Note: the PDK is modified. The flow below ran on ASAP7 with modified .lib files, in which the cells' delays, pin capacitances and power were randomly rescaled. The results are therefore not those of the original ASAP7. The other PDK files (.lef, .gds, wire RC) are unchanged.

**config.mk**
```make
export PLATFORM = asap7
export DESIGN_NAME = alu_muldiv
export DESIGN_NICKNAME = d
export VERILOG_FILES = /design/src/rtl/alu_muldiv.sv
export SDC_FILE = /design/constraint.sdc
export NUM_CORES = 1
export LEC_CHECK = 0
export BUFFER_PORTS_ARGS = -buffer_cell BUFx4_ASAP7_75t_R
export CAP_MARGIN = 20
export CORE_MARGIN = 2
export CORE_UTILIZATION = 65
export CORNER = TC
export CTS_BUF_LIST = BUFx8_ASAP7_75t_R
export CTS_CLUSTER_SIZE = 8
export DETAILED_ROUTE_END_ITERATION = 16
export GPL_TIMING_DRIVEN = 0
export HOLD_SLACK_MARGIN = 15.0
export MAX_ROUTING_LAYER = M5
export PLACE_DENSITY = 0.87
export SLEW_MARGIN = 20
export SYNTH_ARGS = -nofsm -noshare
export SYNTH_HDL_FRONTEND = slang
export SYNTH_SLANG_ARGS = --single-unit
export TC_NLDM_LIB_FILES = /design/modified/asap7sc7p5t_AO_RVT_TT_nldm_211120.lib /design/modified/asap7sc7p5t_INVBUF_RVT_TT_nldm_220122.lib /design/modified/asap7sc7p5t_OA_RVT_TT_nldm_211120.lib /design/modified/asap7sc7p5t_SIMPLE_RVT_TT_nldm_211120.lib /design/modified/asap7sc7p5t_SEQ_RVT_TT_nldm_220123.lib
```
**constraint.sdc**
```tcl
# times in ps, capacitances in fF
create_clock -name clk -period 1950 [get_ports clk]
set_clock_uncertainty 20 [all_clocks]
set_input_delay 97.5 -clock clk [delete_from_list [all_inputs] [get_ports clk]]
set_output_delay 97.5 -clock clk [all_outputs]
set_load 1 [all_outputs]
```
**src/rtl/alu_muldiv.sv**
```systemverilog
// alu_muldiv: single-cycle ALU with iterative unsigned multiply/divide.
// Ports:
//   clk, reset          - rising-edge clock, synchronous active-high reset
//   valid_in            - request strobe, taken when ready=1
//   aluop, funct        - op class and R-type function field
//   a, b                - operands
//   ready               - request can be accepted (IDLE)
//   valid_out           - one-cycle result strobe
//   result, zero        - result and its zero flag (qualified by valid_out)
//   illegal             - undecoded funct, pulses with valid_out
//   hi, lo              - architectural HI/LO registers
module alu_muldiv #(
  parameter int unsigned WIDTH = 32
) (
  input  logic             clk,
  input  logic             reset,
  input  logic             valid_in,
  input  logic [1:0]       aluop,
  input  logic [5:0]       funct,
  input  logic [WIDTH-1:0] a,
  input  logic [WIDTH-1:0] b,
  output logic             ready,
  output logic             valid_out,
  output logic [WIDTH-1:0] result,
  output logic             zero,
  output logic             illegal,
  output logic [WIDTH-1:0] hi,
  output logic [WIDTH-1:0] lo
);

  localparam int unsigned CNT_W = $clog2(WIDTH + 1);

  typedef enum logic [1:0] {
    S_IDLE = 2'd0,
    S_MUL  = 2'd1,
    S_DIV  = 2'd2
  } state_e;

  state_e             state_q, state_d;
  logic [CNT_W-1:0]   cnt_q, cnt_d;
  logic [WIDTH-1:0]   opnd_q, opnd_d;
  logic [WIDTH-1:0]   work_hi_q, work_hi_d;
  logic [WIDTH-1:0]   work_lo_q, work_lo_d;
  logic [WIDTH-1:0]   result_q, result_d;
  logic               valid_q, valid_d;
  logic               zero_q, zero_d;
  logic               illegal_q, illegal_d;
  logic [WIDTH-1:0]   hi_q, hi_d;
  logic [WIDTH-1:0]   lo_q, lo_d;
  logic               ready_q, ready_d;

  logic [WIDTH:0]     mul_sum;
  logic [WIDTH:0]     div_shift;
  logic [WIDTH:0]     div_diff;
  logic               div_ge;
  logic               last_iter;
  logic [WIDTH-1:0]   alu_res;
  logic               slt_s;

  // Shift-add step: work_lo holds the remaining multiplier bits, work_hi the
  // running partial product; the carry is shifted back into the top.
  assign mul_sum   = {1'b0, work_hi_q} + {1'b0, (work_lo_q[0] ? opnd_q : '0)};

  // Restoring step: work_hi is the remainder, work_lo shifts the dividend out
  // and the quotient in. No borrow (bit WIDTH clear) means the trial fits.
  // With a zero divisor every trial fits, giving all-ones quotient and hi = a.
  assign div_shift = {work_hi_q, work_lo_q[WIDTH-1]};
  assign div_diff  = div_shift - {1'b0, opnd_q};
  assign div_ge    = ~div_diff[WIDTH];

  assign last_iter = (cnt_q == CNT_W'(WIDTH - 1));
  assign slt_s     = ($signed(a) < $signed(b));

  // State and output registers
  always_ff @(posedge clk) begin
    if (reset) begin
      state_q   <= S_IDLE;
      cnt_q     <= '0;
      opnd_q    <= '0;
      work_hi_q <= '0;
      work_lo_q <= '0;
      result_q  <= '0;
      valid_q   <= 1'b0;
      zero_q    <= 1'b0;
      illegal_q <= 1'b0;
      hi_q      <= '0;
      lo_q      <= '0;
      ready_q   <= 1'b1;
    end else begin
      state_q   <= state_d;
      cnt_q     <= cnt_d;
      opnd_q    <= opnd_d;
      work_hi_q <= work_hi_d;
      work_lo_q <= work_lo_d;
      result_q  <= result_d;
      valid_q   <= valid_d;
      zero_q    <= zero_d;
      illegal_q <= illegal_d;
      hi_q      <= hi_d;
      lo_q      <= lo_d;
      ready_q   <= ready_d;
    end
  end

  // Next-state, decode and datapath control
  always_comb begin
    state_d   = state_q;
    cnt_d     = cnt_q;
    opnd_d    = opnd_q;
    work_hi_d = work_hi_q;
    work_lo_d = work_lo_q;
    result_d  = result_q;
    valid_d   = 1'b0;
    zero_d    = 1'b0;
    illegal_d = 1'b0;
    hi_d      = hi_q;
    lo_d      = lo_q;
    alu_res   = '0;

    case (state_q)
      S_IDLE: begin
        if (valid_in) begin
          valid_d = 1'b1;
          case (aluop)
            2'b00: alu_res = a + b;
            2'b01: alu_res = a - b;
            2'b11: alu_res = a | b;
            2'b10: begin
              case (funct)
                6'b100000: alu_res = a + b;
                6'b100010: alu_res = a - b;
                6'b100100: alu_res = a & b;
                6'b100101: alu_res = a | b;
                6'b100110: alu_res = a ^ b;
                6'b100111: alu_res = ~(a | b);
                6'b101010: alu_res = WIDTH'(slt_s);
                6'b101011: alu_res = WIDTH'(a < b);
                6'b010000: alu_res = hi_q;
                6'b010010: alu_res = lo_q;
                6'b011001: begin
                  valid_d   = 1'b0;
                  state_d   = S_MUL;
                  cnt_d     = '0;
                  opnd_d    = a;
                  work_hi_d = '0;
                  work_lo_d = b;
                end
                6'b011011: begin
                  valid_d   = 1'b0;
                  state_d   = S_DIV;
                  cnt_d     = '0;
                  opnd_d    = b;
                  work_hi_d = '0;
                  work_lo_d = a;
                end
                default: illegal_d = 1'b1;
              endcase
            end
          endcase
          if (valid_d) begin
            result_d = alu_res;
            zero_d   = (alu_res == '0);
          end
        end
      end

      S_MUL: begin
        work_hi_d = mul_sum[WIDTH:1];
        work_lo_d = {mul_sum[0], work_lo_q[WIDTH-1:1]};
        cnt_d     = cnt_q + CNT_W'(1);
        if (last_iter) begin
          state_d  = S_IDLE;
          valid_d  = 1'b1;
          hi_d     = work_hi_d;
          lo_d     = work_lo_d;
          result_d = work_lo_d;
          zero_d   = (work_lo_d == '0);
        end
      end

      S_DIV: begin
        work_hi_d = div_ge ? div_diff[WIDTH-1:0] : div_shift[WIDTH-1:0];
        work_lo_d = {work_lo_q[WIDTH-2:0], div_ge};
        cnt_d     = cnt_q + CNT_W'(1);
        if (last_iter) begin
          state_d  = S_IDLE;
          valid_d  = 1'b1;
          hi_d     = work_hi_d;
          lo_d     = work_lo_d;
          result_d = work_lo_d;
          zero_d   = (work_lo_d == '0);
        end
      end

      default: state_d = S_IDLE;
    endcase

    ready_d = (state_d == S_IDLE);
  end

  assign ready     = ready_q;
  assign valid_out = valid_q;
  assign result    = result_q;
  assign zero      = zero_q;
  assign illegal   = illegal_q;
  assign hi        = hi_q;
  assign lo        = lo_q;

endmodule

```
**asap7_excerpts/config.mk**
```make
# Excerpt of asap7/config.mk
# A value set with ?= is a default, which the design's own settings replace.
export DONT_USE_CELLS          = *x1p*_ASAP7* *xp*_ASAP7*
export DONT_USE_CELLS          += SDF* ICG*
export PLACE_DENSITY ?= 0.60
export MIN_ROUTING_LAYER       ?= M2
export MIN_CLK_ROUTING_LAYER   ?= M4
export MAX_ROUTING_LAYER       ?= M7
```
**asap7_excerpts/tech.lef**
```lef
# Excerpt of asap7/lef/asap7_tech_1x_201209.lef
LAYER M1
  TYPE ROUTING ;
  DIRECTION VERTICAL ;
  PITCH 0.036 ;
  WIDTH 0.018 ;
END M1
LAYER M2
  TYPE ROUTING ;
  DIRECTION HORIZONTAL ;
  WIDTH 0.018 ;
  PITCH 0.045 0.036 ;
END M2
LAYER M3
  TYPE ROUTING ;
  DIRECTION VERTICAL ;
  PITCH 0.036 ;
  WIDTH 0.018 ;
END M3
LAYER M4
  TYPE ROUTING ;
  DIRECTION HORIZONTAL ;
  PITCH 0.048 ;
  WIDTH 0.024 ;
END M4
LAYER M5
  TYPE ROUTING ;
  DIRECTION VERTICAL ;
  PITCH 0.048 ;
  WIDTH 0.024 ;
END M5
LAYER M6
  TYPE ROUTING ;
  DIRECTION HORIZONTAL ;
  PITCH 0.064 ;
  WIDTH 0.032 ;
END M6
LAYER M7
  TYPE ROUTING ;
  DIRECTION VERTICAL ;
  PITCH 0.064 ;
  WIDTH 0.032 ;
  TYPE ROUTING ;
  DIRECTION VERTICAL ;
END M7
# Excerpt of asap7/lef/asap7sc7p5t_28_R_1x_220121a.lef
SITE asap7sc7p5t
  CLASS CORE ;
  SIZE 0.054 BY 0.270 ;
END asap7sc7p5t
```
**asap7_excerpts/setRC.tcl**
```tcl
# Excerpt of asap7/setRC.tcl
# Resistance in kohm and capacitance in fF, per um of wire. Final timing uses extracted values instead.
set_layer_rc -layer M2 -resistance 4.62311E-02 -capacitance 1.84542E-01
set_layer_rc -layer M3 -resistance 3.63251E-02 -capacitance 1.53955E-01
set_layer_rc -layer M4 -resistance 2.03083E-02 -capacitance 1.89434E-01
set_layer_rc -layer M5 -resistance 1.93005E-02 -capacitance 1.71593E-01
set_layer_rc -layer M6 -resistance 1.18619E-02 -capacitance 1.76146E-01
set_layer_rc -layer M7 -resistance 1.25311E-02 -capacitance 1.47030E-01
set_wire_rc -signal -resistance 3.23151E-02 -capacitance 1.73323E-01
set_wire_rc -clock -resistance 5.13971E-02 -capacitance 1.44549E-01
```
**asap7_excerpts/modified/cells.lib**
```liberty
/* modified .lib: these are not the original PDK's values */
/* An excerpt, not the whole library; the values are the modified ones that the flow read. Cells:
   for some kinds of gate, the type with the most total area after synthesis of the first run. It
   also covers part of the worst setup path after synthesis of the first run. Some of that path's
   arcs have their delay table, with only the index points near the path's slews and loads. Of an
   arc's conditions, only those that set its delay on the path are kept. The other tables are
   samples, cut to their first index points. All files have the units and conditions of the first.
   Everything else is left out. */
/* /design/modified/asap7sc7p5t_AO_RVT_TT_nldm_211120.lib (modified) */
library (asap7sc7p5t_AO_RVT_TT_nldm_211120) {
  delay_model : table_lookup;
  capacitive_load_unit (1,ff);
  leakage_power_unit : "1pW";
  time_unit : "1ps";
  voltage_unit : "1V";
  nom_voltage : 0.7;
  lu_table_template (delay_template_7x7_x1) {
    variable_1 : input_net_transition;
    variable_2 : total_output_net_capacitance;
  }
  power_lut_template (power_template_7x7_x1) {
    variable_1 : input_transition_time;
    variable_2 : total_output_net_capacitance;
  }
  cell (AO21x1_ASAP7_75t_R) {
    area : 0.08748;
    leakage_power () {
      value : 61.8798;
    }
    pin (Y) {
      direction : output;
      function : "(A1 * A2) + (B)";
      max_capacitance : 46.08;
      internal_power () {
        related_pin : "B";
        when : "(!A1 * !A2)";
        rise_power (power_template_7x7_x1) {
          index_1 ("5, 10");
          index_2 ("0.72, 1.44");
          values ( \
            "0.0485146, 0.0504605", \
            "0.0465178, 0.0483538" \
          );
        }
      }
    }
    pin (A1) {
      direction : input;
      capacitance : 0.494862;
    }
    pin (A2) {
      direction : input;
      capacitance : 0.507318;
    }
    pin (B) {
      direction : input;
      capacitance : 0.507956;
    }
  }
  cell (AOI211x1_ASAP7_75t_R) {
    area : 0.17496;
    pin (Y) {
      direction : output;
      function : "(!A1 * !B * !C) + (!A2 * !B * !C)";
      max_capacitance : 46.08;
      timing () {
        related_pin : "A1";
        timing_sense : negative_unate;
        timing_type : combinational;
        cell_fall (delay_template_7x7_x1) {
          index_1 ("20, 40");
          index_2 ("0.72, 1.44");
          values ( \
            "15.3314, 19.0285", \
            "18.8518, 22.8904" \
          );
        }
      }
    }
    pin (A1) {
      direction : input;
      capacitance : 0.731003;
    }
    pin (A2) {
      direction : input;
      capacitance : 0.805502;
    }
    pin (B) {
      direction : input;
      capacitance : 0.783798;
    }
    pin (C) {
      direction : input;
      capacitance : 0.858129;
    }
  }
}
/* /design/modified/asap7sc7p5t_INVBUF_RVT_TT_nldm_220122.lib (modified) */
library (asap7sc7p5t_INVBUF_RVT_TT_nldm_211120) {
  lu_table_template (delay_template_7x7_x1) {
    variable_1 : input_net_transition;
    variable_2 : total_output_net_capacitance;
  }
  power_lut_template (power_template_7x7_x1) {
    variable_1 : input_transition_time;
    variable_2 : total_output_net_capacitance;
  }
  cell (BUFx2_ASAP7_75t_R) {
    area : 0.0729;
    leakage_power () {
      value : 92.7697;
    }
    pin (Y) {
      direction : output;
      function : "A";
      max_capacitance : 92.16;
      internal_power () {
        related_pin : "A";
        rise_power (power_template_7x7_x1) {
          index_1 ("5, 10, 20");
          index_2 ("1.44, 2.88, 5.76");
          values ( \
            "0.0973241, 0.101978, 0.106181", \
            "0.0952829, 0.0995506, 0.10431", \
            "0.0910342, 0.0937586, 0.0968145" \
          );
        }
      }
    }
    pin (A) {
      direction : input;
      capacitance : 0.673192;
    }
  }
  cell (BUFx3_ASAP7_75t_R) {
    area : 0.08748;
    pin (Y) {
      direction : output;
      function : "A";
      max_capacitance : 92.16;
      timing () {
        related_pin : "A";
        timing_sense : positive_unate;
        timing_type : combinational;
        cell_fall (delay_template_7x7_x1) {
          index_1 ("5, 10, 20");
          index_2 ("5.76, 11.52");
          values ( \
            "22.3991, 28.9826", \
            "24.0804, 30.6862", \
            "27.6931, 34.1313" \
          );
        }
      }
    }
    pin (A) {
      direction : input;
      capacitance : 0.793283;
    }
  }
  cell (INVx1_ASAP7_75t_R) {
    area : 0.04374;
    leakage_power () {
      value : 31.2069;
    }
    pin (Y) {
      direction : output;
      function : "!A";
      max_capacitance : 46.08;
      timing () {
        related_pin : "A";
        timing_sense : negative_unate;
        timing_type : combinational;
        cell_rise (delay_template_7x7_x1) {
          index_1 ("5, 10");
          index_2 ("0.72, 1.44, 2.88");
          values ( \
            "4.28243, 6.10158, 9.65681", \
            "5.3936, 7.20186, 10.734" \
          );
        }
      }
    }
    pin (A) {
      direction : input;
      capacitance : 0.607529;
    }
  }
}
/* /design/modified/asap7sc7p5t_OA_RVT_TT_nldm_211120.lib (modified) */
library (asap7sc7p5t_OA_RVT_TT_nldm_211120) {
  lu_table_template (delay_template_7x7_x1) {
    variable_1 : input_net_transition;
    variable_2 : total_output_net_capacitance;
  }
  cell (OA211x2_ASAP7_75t_R) {
    area : 0.11664;
    leakage_power () {
      value : 63.3784;
    }
    pin (Y) {
      direction : output;
      function : "(A1 * B * C) + (A2 * B * C)";
      max_capacitance : 92.16;
      timing () {
        related_pin : "A1";
        timing_sense : positive_unate;
        timing_type : combinational;
        cell_rise (delay_template_7x7_x1) {
          index_1 ("20, 40");
          index_2 ("2.88, 5.76");
          values ( \
            "37.7629, 45.2762", \
            "44.0347, 51.5629" \
          );
        }
      }
    }
    pin (A1) {
      direction : input;
      capacitance : 0.434402;
    }
    pin (A2) {
      direction : input;
      capacitance : 0.460048;
    }
    pin (B) {
      direction : input;
      capacitance : 0.350493;
    }
    pin (C) {
      direction : input;
      capacitance : 0.359964;
    }
  }
}
/* /design/modified/asap7sc7p5t_SIMPLE_RVT_TT_nldm_211120.lib (modified) */
library (asap7sc7p5t_SIMPLE_RVT_TT_nldm_211120) {
  lu_table_template (delay_template_7x7_x1) {
    variable_1 : input_net_transition;
    variable_2 : total_output_net_capacitance;
  }
  cell (AND2x2_ASAP7_75t_R) {
    area : 0.08748;
    leakage_power () {
      value : 79.3866;
    }
    pin (Y) {
      direction : output;
      function : "(A * B)";
      max_capacitance : 92.16;
      timing () {
        related_pin : "B";
        timing_sense : positive_unate;
        timing_type : combinational;
        cell_fall (delay_template_7x7_x1) {
          index_1 ("20, 40");
          index_2 ("1.44, 2.88, 5.76");
          values ( \
            "21.6915, 24.4429, 29.1684", \
            "27.441, 30.2879, 34.9988" \
          );
        }
      }
    }
    pin (A) {
      direction : input;
      capacitance : 0.473659;
    }
    pin (B) {
      direction : input;
      capacitance : 0.515796;
    }
  }
  cell (FAx1_ASAP7_75t_R) {
    area : 0.20412;
    pin (CON) {
      direction : output;
      function : "(!A * !B) + (!A * !CI) + (!B * !CI)";
      max_capacitance : 46.08;
      timing () {
        related_pin : "B";
        timing_sense : negative_unate;
        timing_type : combinational;
        when : "(A * !CI)";
        cell_fall (delay_template_7x7_x1) {
          index_1 ("40, 80");
          index_2 ("1.44, 2.88");
          values ( \
            "21.4257, 27.3463", \
            "28.0275, 35.6736" \
          );
        }
      }
    }
    pin (SN) {
      direction : output;
      function : "(A * B * !CI) + (A * !B * CI) + (!A * B * CI) + (!A * !B * !CI)";
      max_capacitance : 46.08;
    }
    pin (A) {
      direction : input;
      capacitance : 1.8635;
    }
    pin (B) {
      direction : input;
      capacitance : 2.03664;
    }
    pin (CI) {
      direction : input;
      capacitance : 1.52435;
    }
  }
  cell (MAJx2_ASAP7_75t_R) {
    area : 0.13122;
    leakage_power () {
      value : 80.6228;
    }
    pin (Y) {
      direction : output;
      function : "(A * B) + (A * C) + (B * C)";
      max_capacitance : 92.16;
    }
    pin (A) {
      direction : input;
      capacitance : 0.60957;
    }
    pin (B) {
      direction : input;
      capacitance : 1.15026;
    }
    pin (C) {
      direction : input;
      capacitance : 0.97819;
    }
  }
  cell (NAND2x1_ASAP7_75t_R) {
    area : 0.08748;
    leakage_power () {
      value : 66.6019;
    }
    pin (Y) {
      direction : output;
      function : "(!A) + (!B)";
      max_capacitance : 46.08;
      timing () {
        related_pin : "A";
        timing_sense : negative_unate;
        timing_type : combinational;
        cell_rise (delay_template_7x7_x1) {
          index_1 ("5, 10");
          index_2 ("0.72, 1.44, 2.88");
          values ( \
            "10.4809, 13.4747, 19.314", \
            "12.2134, 15.3055, 21.1254" \
          );
        }
      }
    }
    pin (A) {
      direction : input;
      capacitance : 0.901067;
    }
    pin (B) {
      direction : input;
      capacitance : 0.901201;
    }
  }
  cell (NOR2x1_ASAP7_75t_R) {
    area : 0.08748;
    leakage_power () {
      value : 37.7489;
    }
    pin (Y) {
      direction : output;
      function : "(!A * !B)";
      max_capacitance : 46.08;
      timing () {
        related_pin : "A";
        timing_sense : negative_unate;
        timing_type : combinational;
        cell_rise (delay_template_7x7_x1) {
          index_1 ("5, 10");
          index_2 ("0.72, 1.44, 2.88");
          values ( \
            "10.1608, 13.2324, 19.2834", \
            "11.8069, 14.9027, 20.9853" \
          );
        }
      }
    }
    pin (A) {
      direction : input;
      capacitance : 1.0314;
    }
    pin (B) {
      direction : input;
      capacitance : 1.0477;
    }
  }
  cell (OR2x2_ASAP7_75t_R) {
    area : 0.08748;
    pin (Y) {
      direction : output;
      function : "(A) + (B)";
      max_capacitance : 92.16;
      timing () {
        related_pin : "A";
        timing_sense : positive_unate;
        timing_type : combinational;
        cell_fall (delay_template_7x7_x1) {
          index_1 ("20, 40, 80");
          index_2 ("1.44, 2.88");
          values ( \
            "29.7236, 33.4576", \
            "34.7894, 38.5548", \
            "42.2131, 46.2011" \
          );
        }
      }
    }
    pin (A) {
      direction : input;
      capacitance : 0.613128;
    }
    pin (B) {
      direction : input;
      capacitance : 0.630124;
    }
  }
  cell (OR3x1_ASAP7_75t_R) {
    area : 0.08748;
    leakage_power () {
      value : 37.5389;
    }
    pin (Y) {
      direction : output;
      function : "(A) + (B) + (C)";
      max_capacitance : 46.08;
    }
    pin (A) {
      direction : input;
      capacitance : 0.715726;
    }
    pin (B) {
      direction : input;
      capacitance : 0.669205;
    }
    pin (C) {
      direction : input;
      capacitance : 0.669551;
    }
  }
  cell (XNOR2x1_ASAP7_75t_R) {
    area : 0.17496;
    pin (Y) {
      direction : output;
      function : "(A * B) + (!A * !B)";
      max_capacitance : 46.08;
      timing () {
        related_pin : "B";
        timing_sense : positive_unate;
        timing_type : combinational;
        when : "A";
        cell_fall (delay_template_7x7_x1) {
          index_1 ("10, 20");
          index_2 ("0.72, 1.44");
          values ( \
            "22.0525, 24.8363", \
            "26.1004, 28.8887" \
          );
        }
      }
    }
    pin (A) {
      direction : input;
      capacitance : 1.59554;
    }
    pin (B) {
      direction : input;
      capacitance : 1.59217;
    }
  }
  cell (XNOR2x2_ASAP7_75t_R) {
    area : 0.16038;
    leakage_power () {
      value : 163.211;
    }
    pin (Y) {
      direction : output;
      function : "(A * B) + (!A * !B)";
      max_capacitance : 92.16;
    }
    pin (A) {
      direction : input;
      capacitance : 1.02129;
    }
    pin (B) {
      direction : input;
      capacitance : 0.987365;
    }
  }
}
/* /design/modified/asap7sc7p5t_SEQ_RVT_TT_nldm_220123.lib (modified) */
library (asap7sc7p5t_SEQ_RVT_TT_nldm_220123) {
  lu_table_template (delay_template_7x7) {
    variable_1 : input_net_transition;
    variable_2 : total_output_net_capacitance;
  }
  power_lut_template (passive_power_template_7x1) {
    variable_1 : input_transition_time;
  }
  cell (DFFHQNx1_ASAP7_75t_R) {
    area : 0.2916;
    leakage_power () {
      value : 114.868;
    }
    pin (QN) {
      direction : output;
      function : "IQN";
      max_capacitance : 46.08;
      timing () {
        related_pin : "CLK";
        timing_sense : non_unate;
        timing_type : rising_edge;
        cell_fall (delay_template_7x7) {
          index_1 ("5, 10");
          index_2 ("0.72, 1.44, 2.88");
          values ( \
            "31.3236, 34.9341, 40.672", \
            "32.5234, 36.1329, 41.8713" \
          );
        }
      }
    }
    pin (CLK) {
      direction : input;
      capacitance : 0.526957;
      internal_power () {
        when : "(!D * !QN)";
        fall_power (passive_power_template_7x1) {
          index_1 ("5, 10, 20");
          values ( \
            "0.350041, 0.347947, 0.344349" \
          );
        }
      }
    }
    pin (D) {
      direction : input;
      capacitance : 0.620292;
    }
    ff (IQN,IQNN) {
      clocked_on : "CLK";
      next_state : "!D";
    }
  }
}
```
(results with the modified .lib)
# Word-level counts from Yosys, hierarchy flattened
# Index checks and enable logic that the tools add are counted.
[totals]
regBits = 204
in_bits = 75
output_inout_bits = 100
word_cells = 118
[classes]
add_sub_neg = 5
order_cmp = 2
eq_ne = 25
mux = 46
bitwise_logic = 8
reduce_logical = 20
[op_table]
columns = ["operator", "count"]
rows = [
  ["$mux W32", 15],
  ["$pmux W32 S10", 1],
  ["$pmux W32 S3", 3],
  ["$pmux W32 S2", 4],
  ["$pmux W32 S4", 1],
  ["$logic_not A32 Y1", 3],
  ["$lt A32 B32 Y1", 2],
  ["$eq A6 B6 Y1 const B", 8],
  ["$add A32 B32 Y33", 1],
  ["$sub A33 B32 Y33", 1],
  ["$add A32 B32 Y32", 1],
  ["$and A32 B32 Y32", 1],
  ["$not A32 Y32", 1],
  ["$or A32 B32 Y32", 1],
  ["$sub A32 B32 Y32", 1],
  ["$xor A32 B32 Y32", 1],
  ["$eq A6 B5 Y1 const B", 5],
  ["$mux W6", 3],
  ["$reduce_and A4 Y1", 4],
  ["$pmux W6 S2", 1],
  ["$reduce_or A12 Y1", 1],
  ["$mux W1", 11],
  ["$ne A2 B2 Y1 const B", 4],
  ["$pmux W2 S2", 2],
  ["16 further kinds", 30],
]

# Depth between registers and ports, before layout
# Gate-level depths: netlist of the first run.
[logic_depth]
word_depth = 10
depth_mapped = 24
mapped_depth_nobuf = 19

# Least setup slack after synthesis of the first run
# Ideal clock, no wire load.
[synth_timing]
path_type = "reg-to-reg"
startpoint = "register work_lo_q[0]"
endpoint = "register work_hi_q[28]"
setup_time_ps = 3.7
t_arrival_ps = 788.3
required_ps = 1926.3
path_slack_ps = 1138.0
stages_incl_launch_ff = 25
path_buffers = 8
period_less_slack_ps = 812.0
path_cell_list = "DFFHQNx1 -> BUFx3 -> BUFx3 -> BUFx2 -> BUFx2 -> BUFx2 -> BUFx2 -> BUFx2 -> OR2x2 -> FAx1 -> FAx1 -> OA21x2 -> OR3x1 -> AND2x2 -> OR3x1 -> AO221x1 -> AO21x1 -> OAI21x1 -> OA211x2 -> AOI211x1 -> OA21x2 -> XNOR2x1 -> OR4x1 -> OA211x2 -> BUFx2"
[synth_between]
elab_chain_len = 3
[synth_lines]
columns = ["element", "line_no", "rtl"]
rows = [
  ["start, declared", "43", "logic [WIDTH-1:0] work_lo_q, work_lo_d;"],
  ["start signal, assigned", "94", "work_lo_q <= work_lo_d;"],
  ["$mux W32", "62", "assign mul_sum = {1'b0, work_hi_q} + {1'b0, (work_lo_q[0] ? opnd_q : '0)};"],
  ["$add A32 B32 Y33", "62", ""],
  ["$pmux W32 S3", "120", "case (state_q)"],
  ["end signal, assigned", "93", "work_hi_q <= work_hi_d;"],
  ["end, declared", "42", "logic [WIDTH-1:0] work_hi_q, work_hi_d;"],
]
# No other way between the ends.
# A chain may end at the register's enable or synchronous reset.

# Worst setup path in the final report of the first run
# Ends and elaborated chain as after synthesis.

# The excerpt's cells in the synthesized netlist of the first run
[synth_cells_by_type]
columns = ["cell_type", "count", "total_area_um2"]
rows = [
  ["DFFHQNx1", 204, 59.486],
  ["AO21x1", 308, 26.944],
  ["BUFx2", 338, 24.640],
  ["OA211x2", 204, 23.795],
  ["XNOR2x2", 143, 22.934],
  ["NAND2x1", 170, 14.872],
  ["MAJx2", 101, 13.253],
  ["INVx1", 263, 11.504],
  ["AND2x2", 131, 11.460],
  ["AOI211x1", 61, 10.673],
  ["OR3x1", 108, 9.448],
  ["NOR2x1", 106, 9.273],
  ["OR2x2", 81, 7.086],
  ["FAx1", 7, 1.429],
  ["BUFx3", 12, 1.050],
  ["XNOR2x1", 3, 0.525],
  ["other types (30)", 783, 94.974],
  ["all cells", 3023, 343.344],
]

# Cell delays on the worst setup path before layout of the first run
# Ideal clock, no wire load.
[synth_path_start]
path_type = "reg-to-reg"
launch_clk_at_ps = 0.0
[synth_arcs]
columns = ["cell_type", "pins", "edge_in_out", "input_transition_ps", "fanout", "output_load_fF", "cell_delay_ps", "t_out_ps"]
rows = [
  ["DFFHQNx1", "CLK to QN", "rise to fall", 0.0, 1, 0.79, 30.5, 30.5],
  ["BUFx3", "A to Y", "fall to fall", 13.4, 8, 6.10, 25.7, 56.2],
  ["BUFx3", "A to Y", "fall to fall", 18.1, 10, 8.29, 29.8, 86.0],
  ["BUFx2", "A to Y", "fall to fall", 22.8, 10, 6.13, 33.2, 119.3],
  ["BUFx2", "A to Y", "fall to fall", 24.8, 10, 7.60, 36.4, 155.6],
  ["BUFx2", "A to Y", "fall to fall", 29.5, 10, 7.98, 38.6, 194.2],
  ["BUFx2", "A to Y", "fall to fall", 30.8, 10, 9.25, 41.1, 235.3],
  ["BUFx2", "A to Y", "fall to fall", 34.9, 10, 5.88, 36.8, 272.2],
  ["OR2x2", "A to Y", "fall to fall", 24.2, 1, 1.52, 31.0, 303.2],
  ["FAx1", "CI to CON", "fall to rise", 12.7, 4, 4.54, 35.4, 338.5],
  ["FAx1", "B to CON", "rise to fall", 67.4, 3, 2.25, 29.9, 368.5],
  ["OA21x2", "B to Y", "fall to fall", 35.1, 2, 1.45, 29.3, 397.8],
  ["OR3x1", "B to Y", "fall to fall", 12.5, 4, 2.07, 38.5, 436.3],
  ["AND2x2", "B to Y", "fall to fall", 23.3, 3, 2.00, 23.7, 460.0],
  ["OR3x1", "B to Y", "fall to fall", 10.7, 3, 2.20, 38.6, 498.7],
  ["AO221x1", "B2 to Y", "fall to fall", 23.7, 2, 1.03, 29.4, 528.1],
  ["AO21x1", "A1 to Y", "fall to fall", 12.5, 3, 2.52, 24.9, 553.0],
  ["OAI21x1", "A1 to Y", "fall to rise", 18.4, 2, 1.06, 17.3, 570.3],
  ["OA211x2", "A1 to Y", "rise to rise", 20.8, 4, 3.08, 38.5, 608.9],
  ["AOI211x1", "A1 to Y", "rise to fall", 23.3, 2, 1.40, 19.5, 628.3],
  ["OA21x2", "A2 to Y", "fall to fall", 26.0, 1, 1.59, 33.2, 661.5],
  ["XNOR2x1", "B to Y", "fall to fall", 13.2, 2, 1.36, 25.8, 687.3],
  ["OR4x1", "D to Y", "fall to fall", 18.1, 1, 0.35, 40.5, 727.7],
  ["OA211x2", "C to Y", "fall to fall", 12.8, 1, 0.67, 40.8, 768.6],
  ["BUFx2", "A to Y", "fall to fall", 14.1, 1, 0.62, 19.7, 788.3],
]
[synth_path_end]
t_arrival_ps = 788.3
required_ps = 1926.3
path_slack_ps = 1138.0

(results with the modified .lib)
==> results of run 1 <==
[Yosys cell counts (12+ instances only)]
master	number
BUFx2	338
AO21x1	308
INVx1	263
DFFHQNx1	204
OA211x2	204
NAND2x1	170
OA21x2	158
XNOR2x2	143
AND2x2	131
AND3x1	121
OR3x1	108
NOR2x1	106
MAJx2	101
OR2x2	81
AO32x1	66
AO221x1	61
AOI211x1	61
OAI21x1	54
XOR2x2	53
AND4x1	52
AOI21x1	48
OR4x1	38
AOI221x1	15
AO22x1	14
NOR3x1	13
AO211x2	12
BUFx3	12
[layout by cell type, fill, tap and decap left out, types with 81 or more instances in the layout]
master / synthesis / routed
XNOR2x2: 143 / 143
NAND2x1: 170 / 170
OA211x2: 204 / 204
BUFx4: 0 / 146
BUFx2: 338 / 338
NOR2x1: 106 / 106
OA21x2: 158 / 158
AND2x2: 131 / 131
OR3x1: 108 / 108
AO21x1: 308 / 308
MAJx2: 101 / 101
AND3x1: 121 / 121
DFFHQNx1: 204 / 204
INVx1: 263 / 264
OR2x2: 81 / 81
[per-stage QoR]
step	total power [uW]	worst slack, ps	utilization (%)
after floorplan	158	1138	-
after global placement	178	1022	69.9
after detailed placement	180	1015	69.9
after CTS	254	1009	70.9
after global routing	263	979	70.9
final	259	999	70.9
[worst max-delay path: cells and delay by family (launching register included)]
family,cells,cell delay [ps]
AOI/OAI and AO/OA,8,258
xor gates and xnor gates,1,32
adders and majority gates,2,85
buffers and inverters,8,306
DFF,1,34
and+or+nand+nor,5,187
[path summary, 6_finish.rpt]
kind                                                 from  depth (start not counted)  slack [ps]                         end
worst max-delay path            work_lo_q[0]$_SDFFE_PP0P_                         24         999  work_hi_q[28]$_SDFFE_PP0P_
worst min-delay path                  lo[26]$_SDFFE_PP0P_                          1          22         lo[26]$_SDFFE_PP0P_
worst max register to register  work_lo_q[0]$_SDFFE_PP0P_                         24         999  work_hi_q[28]$_SDFFE_PP0P_
worst min register to register        lo[26]$_SDFFE_PP0P_                          1          22         lo[26]$_SDFFE_PP0P_
[cells by family after synthesis]
| family | after synthesis |
|---|---|
| compound gates | 1044 |
| xor+xnor | 199 |
| fa+ha+maj | 108 |
| buf+inv | 617 |
| flops | 204 |
| simple gates | 851 |
[metal layers]
layer  track usage [%]  wire [um]
M7                   -          0
M6                   -          0
M5                4.12        485
M4                5.41       2130
M3                37.2       5500
M2                36.0       2970
[power by group through the flow]
stage	Combinational [uW]	Sequential [uW]	Clock, uW
after global placement	96.7	81.5	0
after floorplan	76.8	81.3	0
after CTS	98.7	79.4	76.2
after detailed placement	98.3	81.6	0
after global routing	104	79.4	80.2
final	102	79.3	78.1
[final cells by class]
cell class	count	area [um2]	share of cell area (%)
repair buffers	146	14.9	4.04
well taps	168	4.90	1.33
multi-input cells	2202	246	66.8
clock buffers	29	5.07	1.38
inverters	264	11.6	3.14
plain buffers	353	26.1	7.09
clock inverters	3	0.204	0.0554
flip-flops and latches	204	59.5	16.1
[sequential cells by signal, indices dropped and copies added, names as in the netlist]
register,flops
hi,32
lo,32
opnd_q,32
result,32
work_hi_q,32
work_lo_q,32
cnt_q,6
state_q,2
illegal,1
ready,1
valid_out,1
zero,1
==> flow_summary.ini, run 1 <==
[run_status]
outcome = finished clean

[placed_design]
dp.cells = 3337
placed_area_um2 = 363
port_buffers = 146
place_congestion = 0.842
dp_hpwl_um = 9040

[cts]
cts_hold_buf = 0
clk_path_buf_depth = 3
tritoncts = done
insertion_delay_ps = 91
htreeDepth = 1
clkSinkCount = 204
post_cts_resized = 0
clockRootBuffer = BUFx8
cts_inserted_buffers = 29
post-cts-setup-buffers = 0
path_clk_slew_ps = 15

[power_and_ir_drop]
p_per_area_nw_per_um2 = 703
switching_share_pct = 45.1
internal_power_uw = 142
pwr-share-comb_pct = 39.2
p_leak_uw = 0.203
p_seq_share_pct = 30.6
clkPwrFrac_pct = 30.1
worst_ir_drop_vdd_mv = 0.498
p_sw_uw = 117

[cells_and_area]
num-fill-cells = 2723
antenna_cells = 0
final_area_um2 = 368
fin_cells = 3369
drive_above_1_share_pct = 45.3
fin_nets = 3282
area_delta_synth_final_pct = 7.30

[routing]
vias = 31800
drc = 0
first_iter_violations = 1024
vias_per_cell = 9.43
firstDrtPassIters = 5
ant_nets = 0
wl_per_cell_um = 3.29
drt-total-wl_um = 11100

[timing]
maxSlewHeadroom_pct = 65.9
hold_viol = 0
rsz0062_at_grt = false
setup_viol = 0
tns_ps = 0
final.period_utilization_pct = 48.8
max_freq_ghz = 1.05
whs_ps = 22.0
layout_min_cycle_time_ps = 951
tightest_slew_ps = 109
maxSlewViolCount = 0

[synth]
ys_types = 46
synth_area_um2 = 343
synth-compound-area-share_pct = 35.4
postSynth.asyncResetShare_pct = 0
avgSynthCellArea_um2 = 0.114
synth_comb_area_leader = compound AO/OA/AOI/OAI gates
synth_top_cell_by_area = DFFHQNx1
ys_seq_area_share_pct = 17.3
synth_area_leaders = DFFHQNx1, AO21x1, BUFx2
ys_ff_latch = 204
ys_warn_count = 1
synth.net_count = 3105
ys.flop_type = DFFHQNx1
synth-xor-area-share_pct = 9.31
yosys.area_share.adder_pct = 4.28
synth-simple-area-share_pct = 22.7
synth_top_area_share_pct = 17.3
synthCells = 3023

[global_routing]
grt_remaining_overflow = 0
grt_max_degree = 15
grt_first_pass_wirelength_um = 15900
grt_pass1_vias = 27400
grt_usage_pct = 22.3

[worst_setup_path]
path_class = reg2reg
cp-start-kind = flip-flop
crit_path_max_fanout = 10
cp_slowest_cell = BUFx2
cpMostUsedCell = BUFx2
worstPathCellList = BUFx3 -> BUFx3 -> BUFx2 -> BUFx2 -> BUFx2 -> BUFx2 -> BUFx2 -> OR2x2 -> FAx1 -> FAx1 -> OA21x2 -> OR3x1 -> AND3x1 -> OR3x1 -> AO221x1 -> AO21x1 -> OAI21x1 -> OA211x2 -> AOI211x1 -> OA21x2 -> XNOR2x1 -> OR4x1 -> OA211x2 -> BUFx2
cp.required_ps = 2014
slowest_delay_ps = 48
cp-end-kind = flip-flop
cp.arrival_ps = 1016

[floorplan]
start_util_pct = 66.1
core_region_area_um2 = 519
die_w_um = 27.0
die_height_um = 27.0
dieArea_um2 = 728
ioPinCount = 175
rows = 84

[job]
cap_violations = 0

[min_path]
hp-class = reg2reg
Power figures use the tool's default switching activity.
==> run 2, diff against run 1 <==
- CORE_UTILIZATION: 65 -> 63
- PLACE_DENSITY: 0.87 -> 0.84
- clock period: 1950 -> 970 ps (I/O delays scaled with it)
(results with the modified .lib)
==> run 2 against run 1 <==
Compared with the run above:
- die area rose by 2.7%
- critical path depth decreased by 1
- via count about the same
- routed wire length rose by 0.19%
- hold slack worse by 0.90 ps
- first-iteration DRC count is 16% higher
- register-to-register slack got worse by 970 ps
- total power grew 100%
- fmax is 1.2% higher
- cell count is 0.33% higher
- cell area up 0.20%
- largest cell class unchanged
==> flow_summary.ini, run 2 (same netlist as run 1, synthesis figures left out) <==
[run_status]
outcome = finished clean

[placed_design]
dp_hpwl_um = 9060
port_buffers = 146
place_congestion = 0.844
dp.cells = 3339

[routing]
ant_nets = 0
m4_length_um = 2030
highest_layer = M5
wl_m3_um = 5460
vias_per_cell = 9.40
wl_per_cell_um = 3.28
first_iter_violations = 1189
drt-total-wl_um = 11100
drt-m2-wl_um = 3140
firstDrtPassIters = 6
vias = 31800
drc = 0

[worst_setup_path]
r2r-end = work_hi_q[28]$_SDFFE_PP0P_
worstPathCellList = BUFx3 -> BUFx3 -> BUFx2 -> BUFx2 -> BUFx2 -> BUFx2 -> OR3x1 -> FAx1 -> FAx1 -> OA21x2 -> OR3x1 -> AND2x2 -> OR3x1 -> AO221x1 -> AO21x1 -> OAI21x1 -> OA211x2 -> AOI211x1 -> OA21x2 -> XNOR2x1 -> OR4x1 -> OA211x2 -> BUFx2
crit_start = work_lo_q[0]$_SDFFE_PP0P_
r2r_slack_ps = 30
r2r_start = work_lo_q[0]$_SDFFE_PP0P_
cp_slowest_cell = BUFx2
crit_end = work_hi_q[28]$_SDFFE_PP0P_
critical_path_depth = 23
slowest_delay_ps = 62
path_buf_inv = 7
cp.required_ps = 1032
rr_worst_depth = 23
cpMostUsedCell = BUFx2
cp-start-kind = flip-flop
crit_path_max_fanout = 19
critical-path-top-delay-family = buffers and inverters
cp-end-kind = flip-flop
cp.arrival_ps = 1002
path_class = reg2reg

[floorplan]
die_w_um = 27.3
ioPinCount = 175
start_util_pct = 64.3
die_height_um = 27.3
dieArea_um2 = 748
core_region_area_um2 = 534
rows = 85

[timing]
rsz0062_at_grt = false
setup_viol = 0
hold_viol = 0
maxSlewHeadroom_pct = 66.4
tightest_slew_ps = 107
final.period_utilization_pct = 96.9
maxSlewViolCount = 0
tns_ps = 0
max_freq_ghz = 1.06
layout_min_cycle_time_ps = 940

[cells_and_area]
fin_nets = 3292
fin_util_pct = 69.1
final_cell_mix = BUFx2, AO21x1, INVx1
final_common_cell = BUFx2
antenna_cells = 0
fin_cells = 3380
area_delta_synth_final_pct = 7.52
drive_above_1_share_pct = 45.5
num-fill-cells = 2801

[power_and_ir_drop]
clkPwrFrac_pct = 30.0
switching_share_pct = 45.1
internal_power_uw = 285
pwr-share-comb_pct = 39.3
worst_ir_drop_vdd_mv = 0.887
p_per_area_nw_per_um2 = 1410
p_sw_uw = 235
p_seq_share_pct = 30.7
p_leak_uw = 0.204

[global_routing]
grt_max_degree = 14
grt_first_pass_wirelength_um = 16000
grt_remaining_overflow = 0
grt_pass1_vias = 27500
grt_usage_pct = 22.2

[cts]
insertion_delay_ps = 89
clockRootBuffer = BUFx8
htreeDepth = 1
tritoncts = done
cts_inserted_buffers = 29
clkSinkCount = 204
clk_path_buf_depth = 3
post_cts_resized = 0
path_clk_slew_ps = 14

[job]
cap_violations = 0

[min_path]
hp-start = a[15]
hp-class = in2reg
==> run 2: worst register-to-register path, delay by kind of cell (launching register included) <==
family | cells | stage delay (ps)
xor+xnor | 1 | 32
flops | 1 | 34
simple gates | 5 | 201
compound gates | 8 | 263
fa+ha+maj | 2 | 89
buf+inv | 7 | 296
==> run 2: cell type report <==
| class | instances | area (um2) | share of cell area [%] |
|---|---|---|---|
| well taps | 170 | 4.96 | 1.34 |
| clock buffers | 29 | 5.07 | 1.37 |
| clock inverters | 2 | 0.117 | 0.0316 |
| repair buffers | 157 | 15.7 | 4.26 |
| multi-input cells | 2202 | 246 | 66.7 |
| flip-flops and latches | 204 | 59.5 | 16.1 |
| inverters | 264 | 11.6 | 3.13 |
| plain buffers | 352 | 26.1 | 7.06 |
==> run 2: per-layer routing <==
metal,up-vias,global-route usage (%)
M1,11100,-
M2,16700,36.8
M3,3524,36.7
M4,495,4.90
M5,0,3.92
M6,0,-
M7,-,-
==> run 2: timing repair <==
| item | in CTS | in global routing |
|---|---|---|
| hold buffers | 9 | 0 |
| setup buffers | 0 | 2 |
| setup endpoints to repair | 0 | 1 |
| endpoints found under the hold margin | 18 | 0 |
==> run 2: how the worst min path moves through the flow <==
stage	endpoint	cells after the start
after floorplan	lo[10]$_SDFFE_PP0P_	1
after global placement	lo[14]$_SDFFE_PP0P_	1
after detailed placement	lo[1]$_SDFFE_PP0P_	1
after CTS	work_lo_q[15]$_SDFFE_PP0P_	5
after global routing	work_lo_q[15]$_SDFFE_PP0P_	5
final	work_lo_q[15]$_SDFFE_PP0P_	5
==> run 2: power groups by stage <==
stage	sequential, uW	combinational (uW)	clock (uW)
6_report	159	204	156
5_1_grt	160	209	161
4_1_cts	160	199	153
3_5_place_dp	164	198	0
3_3_place_gp	164	195	0
2_1_floorplan	163	154	0
==> run 2: per-stage QoR <==
stage | setup WS (ps) | total power, uW | hold slack [ps] | area [um2]
6_report | 29.8 | 520 | 21.1 | 369
5_1_grt | 11.9 | 530 | 20.1 | 369
4_1_cts | 28.7 | 511 | 18.5 | 369
3_5_place_dp | 34.5 | 362 | 21.2 | 363
3_3_place_gp | 40.9 | 359 | 21.6 | 363
2_1_floorplan | 158 | 318 | 20.1 | 343
==> run 3, diff against run 2 <==
- CORE_UTILIZATION: 63 -> 40
- PLACE_DENSITY: 0.84 -> not set
(results with the modified .lib)
==> run 3 against run 2 <==
Compared with the run above:
- core utilization decreased by 25 points
- largest cell class unchanged
- cell count increased by 2.9%
- first-iteration DRC count decreased by 29%
- routed wire length increased by 11%
- total power increased by 1.0%
- via count decreased by 2.2%
- cell area increased by 0.77%
- hold slack got worse by 1.9 ps
==> flow_summary.ini, run 3 (same netlist as run 1, synthesis figures left out) <==
[global_routing]
grt_pass1_vias = 26700
grt_max_degree = 15
grt_remaining_overflow = 0
grt_usage_pct = 16.4
grt_first_pass_wirelength_um = 17200

[cells_and_area]
area_delta_synth_final_pct = 8.34
drive_above_1_share_pct = 45.5
seq_area_um2 = 59.5
multiInputGateArea_um2 = 246
fin_nets = 3291
antenna_cells = 0
num-fill-cells = 4388
final_cell_mix = BUFx2, AO21x1, INVx1
final_common_cell = BUFx2

[cts]
insertion_delay_ps = 92
path_clk_slew_ps = 15
clk_path_buf_depth = 3
htreeDepth = 1
clockRootBuffer = BUFx8
cts_inserted_buffers = 29
tritoncts = done
clkSinkCount = 204

[floorplan]
core_region_area_um2 = 844
dieArea_um2 = 1110
die_height_um = 33.3
start_util_pct = 40.7
die_w_um = 33.3
rows = 107
ioPinCount = 175

[worst_setup_path]
cp-start-kind = flip-flop
cp.arrival_ps = 991
crit_path_max_fanout = 19
crit_start = work_lo_q[0]$_SDFFE_PP0P_
r2r_start = work_lo_q[0]$_SDFFE_PP0P_
cp-end-kind = flip-flop
rr_worst_depth = 23
r2r-end = work_hi_q[28]$_SDFFE_PP0P_
r2r_slack_ps = 40
cp.required_ps = 1031
crit_end = work_hi_q[28]$_SDFFE_PP0P_
path_class = reg2reg

[routing]
first_iter_violations = 846
drt-total-wl_um = 12300
wl_per_cell_um = 3.55
vias_per_cell = 8.94
drc = 0
vias = 31100
ant_nets = 0
firstDrtPassIters = 6

[job]
cap_violations = 0

[timing]
tightest_slew_ps = 115
layout_min_cycle_time_ps = 930
setup_slack_ps = 40.5
max_freq_ghz = 1.08
rsz0062_at_grt = false
setup_viol = 0
maxSlewHeadroom_pct = 64.2
tns_ps = 0
final.period_utilization_pct = 95.8
maxSlewViolCount = 0
hold_viol = 0

[power_and_ir_drop]
p_per_area_nw_per_um2 = 1410
internal_power_uw = 285
clkPwrFrac_pct = 30.3
switching_share_pct = 45.6
p_seq_share_pct = 30.4
p_sw_uw = 240
pwr-share-comb_pct = 39.3
worst_ir_drop_vdd_mv = 0.618
p_leak_uw = 0.204

[placed_design]
dp_hpwl_um = 10200
place_congestion = 0.784
pre_cts_slack_ps = 13.1
port_buffers = 146

[run_status]
outcome = finished clean

[min_path]
hp-class = in2reg
-- run 3: worst min-delay path by stage --
stage	startpoint	end	slack, ps	depth (start not counted)
after floorplan	lo[10]$_SDFFE_PP0P_	lo[10]$_SDFFE_PP0P_	20	1
after global placement	lo[20]$_SDFFE_PP0P_	lo[20]$_SDFFE_PP0P_	21	1
after detailed placement	lo[14]$_SDFFE_PP0P_	lo[14]$_SDFFE_PP0P_	21	1
after CTS	a[15]	work_lo_q[15]$_SDFFE_PP0P_	15	5
after global routing	a[15]	work_lo_q[15]$_SDFFE_PP0P_	17	5
final	a[15]	work_lo_q[15]$_SDFFE_PP0P_	19	5
-- run 3: repair_timing --
item,CTS,global route
resized for setup,0,0
setup endpoints to repair,0,2
hold buffers,9,0
hold endpoints to repair,18,0
setup buffers,0,1
-- run 3: cell type report --
cell class	count	area share, %
plain buffers	352	7.00
multi-input cells	2202	66.2
well taps	268	2.10
flip-flops and latches	204	16.0
inverters	264	3.11
clock inverters	2	0.0470
repair buffers	156	4.21
clock buffers	29	1.36
-- run 3: power by group through the flow --
| stage | Clock [uW] | Sequential (uW) | Combinational (uW) |
|---|---|---|---|
| detailed placement | 0 | 164 | 202 |
| finish | 159 | 159 | 207 |
| CTS | 160 | 159 | 203 |
| floorplan | 0 | 163 | 154 |
| global placement | 0 | 164 | 201 |
| global route | 168 | 160 | 213 |
-- run 3: metal layers --
layer  share of wire, %  GRT usage (%)  wire length, um
M2                   34           28.1             4200
M3                   50           27.2             6120
M4                   13           2.98             1610
M5                  3.2           2.39              401
M6                    0              -                0
M7                    0              -                0
-- run 3: critical path, stage by stage (launching register included) --
cell and delay [ps]:
DFFHQNx1 35, BUFx3 28, BUFx3 36, BUFx2 41, BUFx2 43, BUFx2 45, BUFx2 61, OR2x2 46
FAx1 34, FAx1 35, OA21x2 32, OR3x1 42, AND3x1 27, OR3x1 41, AO221x1 31, AO21x1 29
OAI21x1 25, OA211x2 44, AOI211x1 23, OA21x2 35, XNOR2x1 33, OR4x1 44, OA211x2 42, BUFx2 20
-- run 3: stage by stage --
step | power (uW) | hold WS (ps) | std cells | area [um2] | util (%)
after global routing | 541 | 16.7 | 3477 | 372 | 44.1
final | 525 | 19.2 | 3477 | 372 | 44.1
after CTS | 522 | 15.1 | 3477 | 372 | 44.1
after detailed placement | 366 | 21.4 | 3437 | 366 | 43.4
after floorplan | 318 | 20.1 | 3023 | 343 | -
after global placement | 365 | 21.4 | 3437 | 366 | 43.4
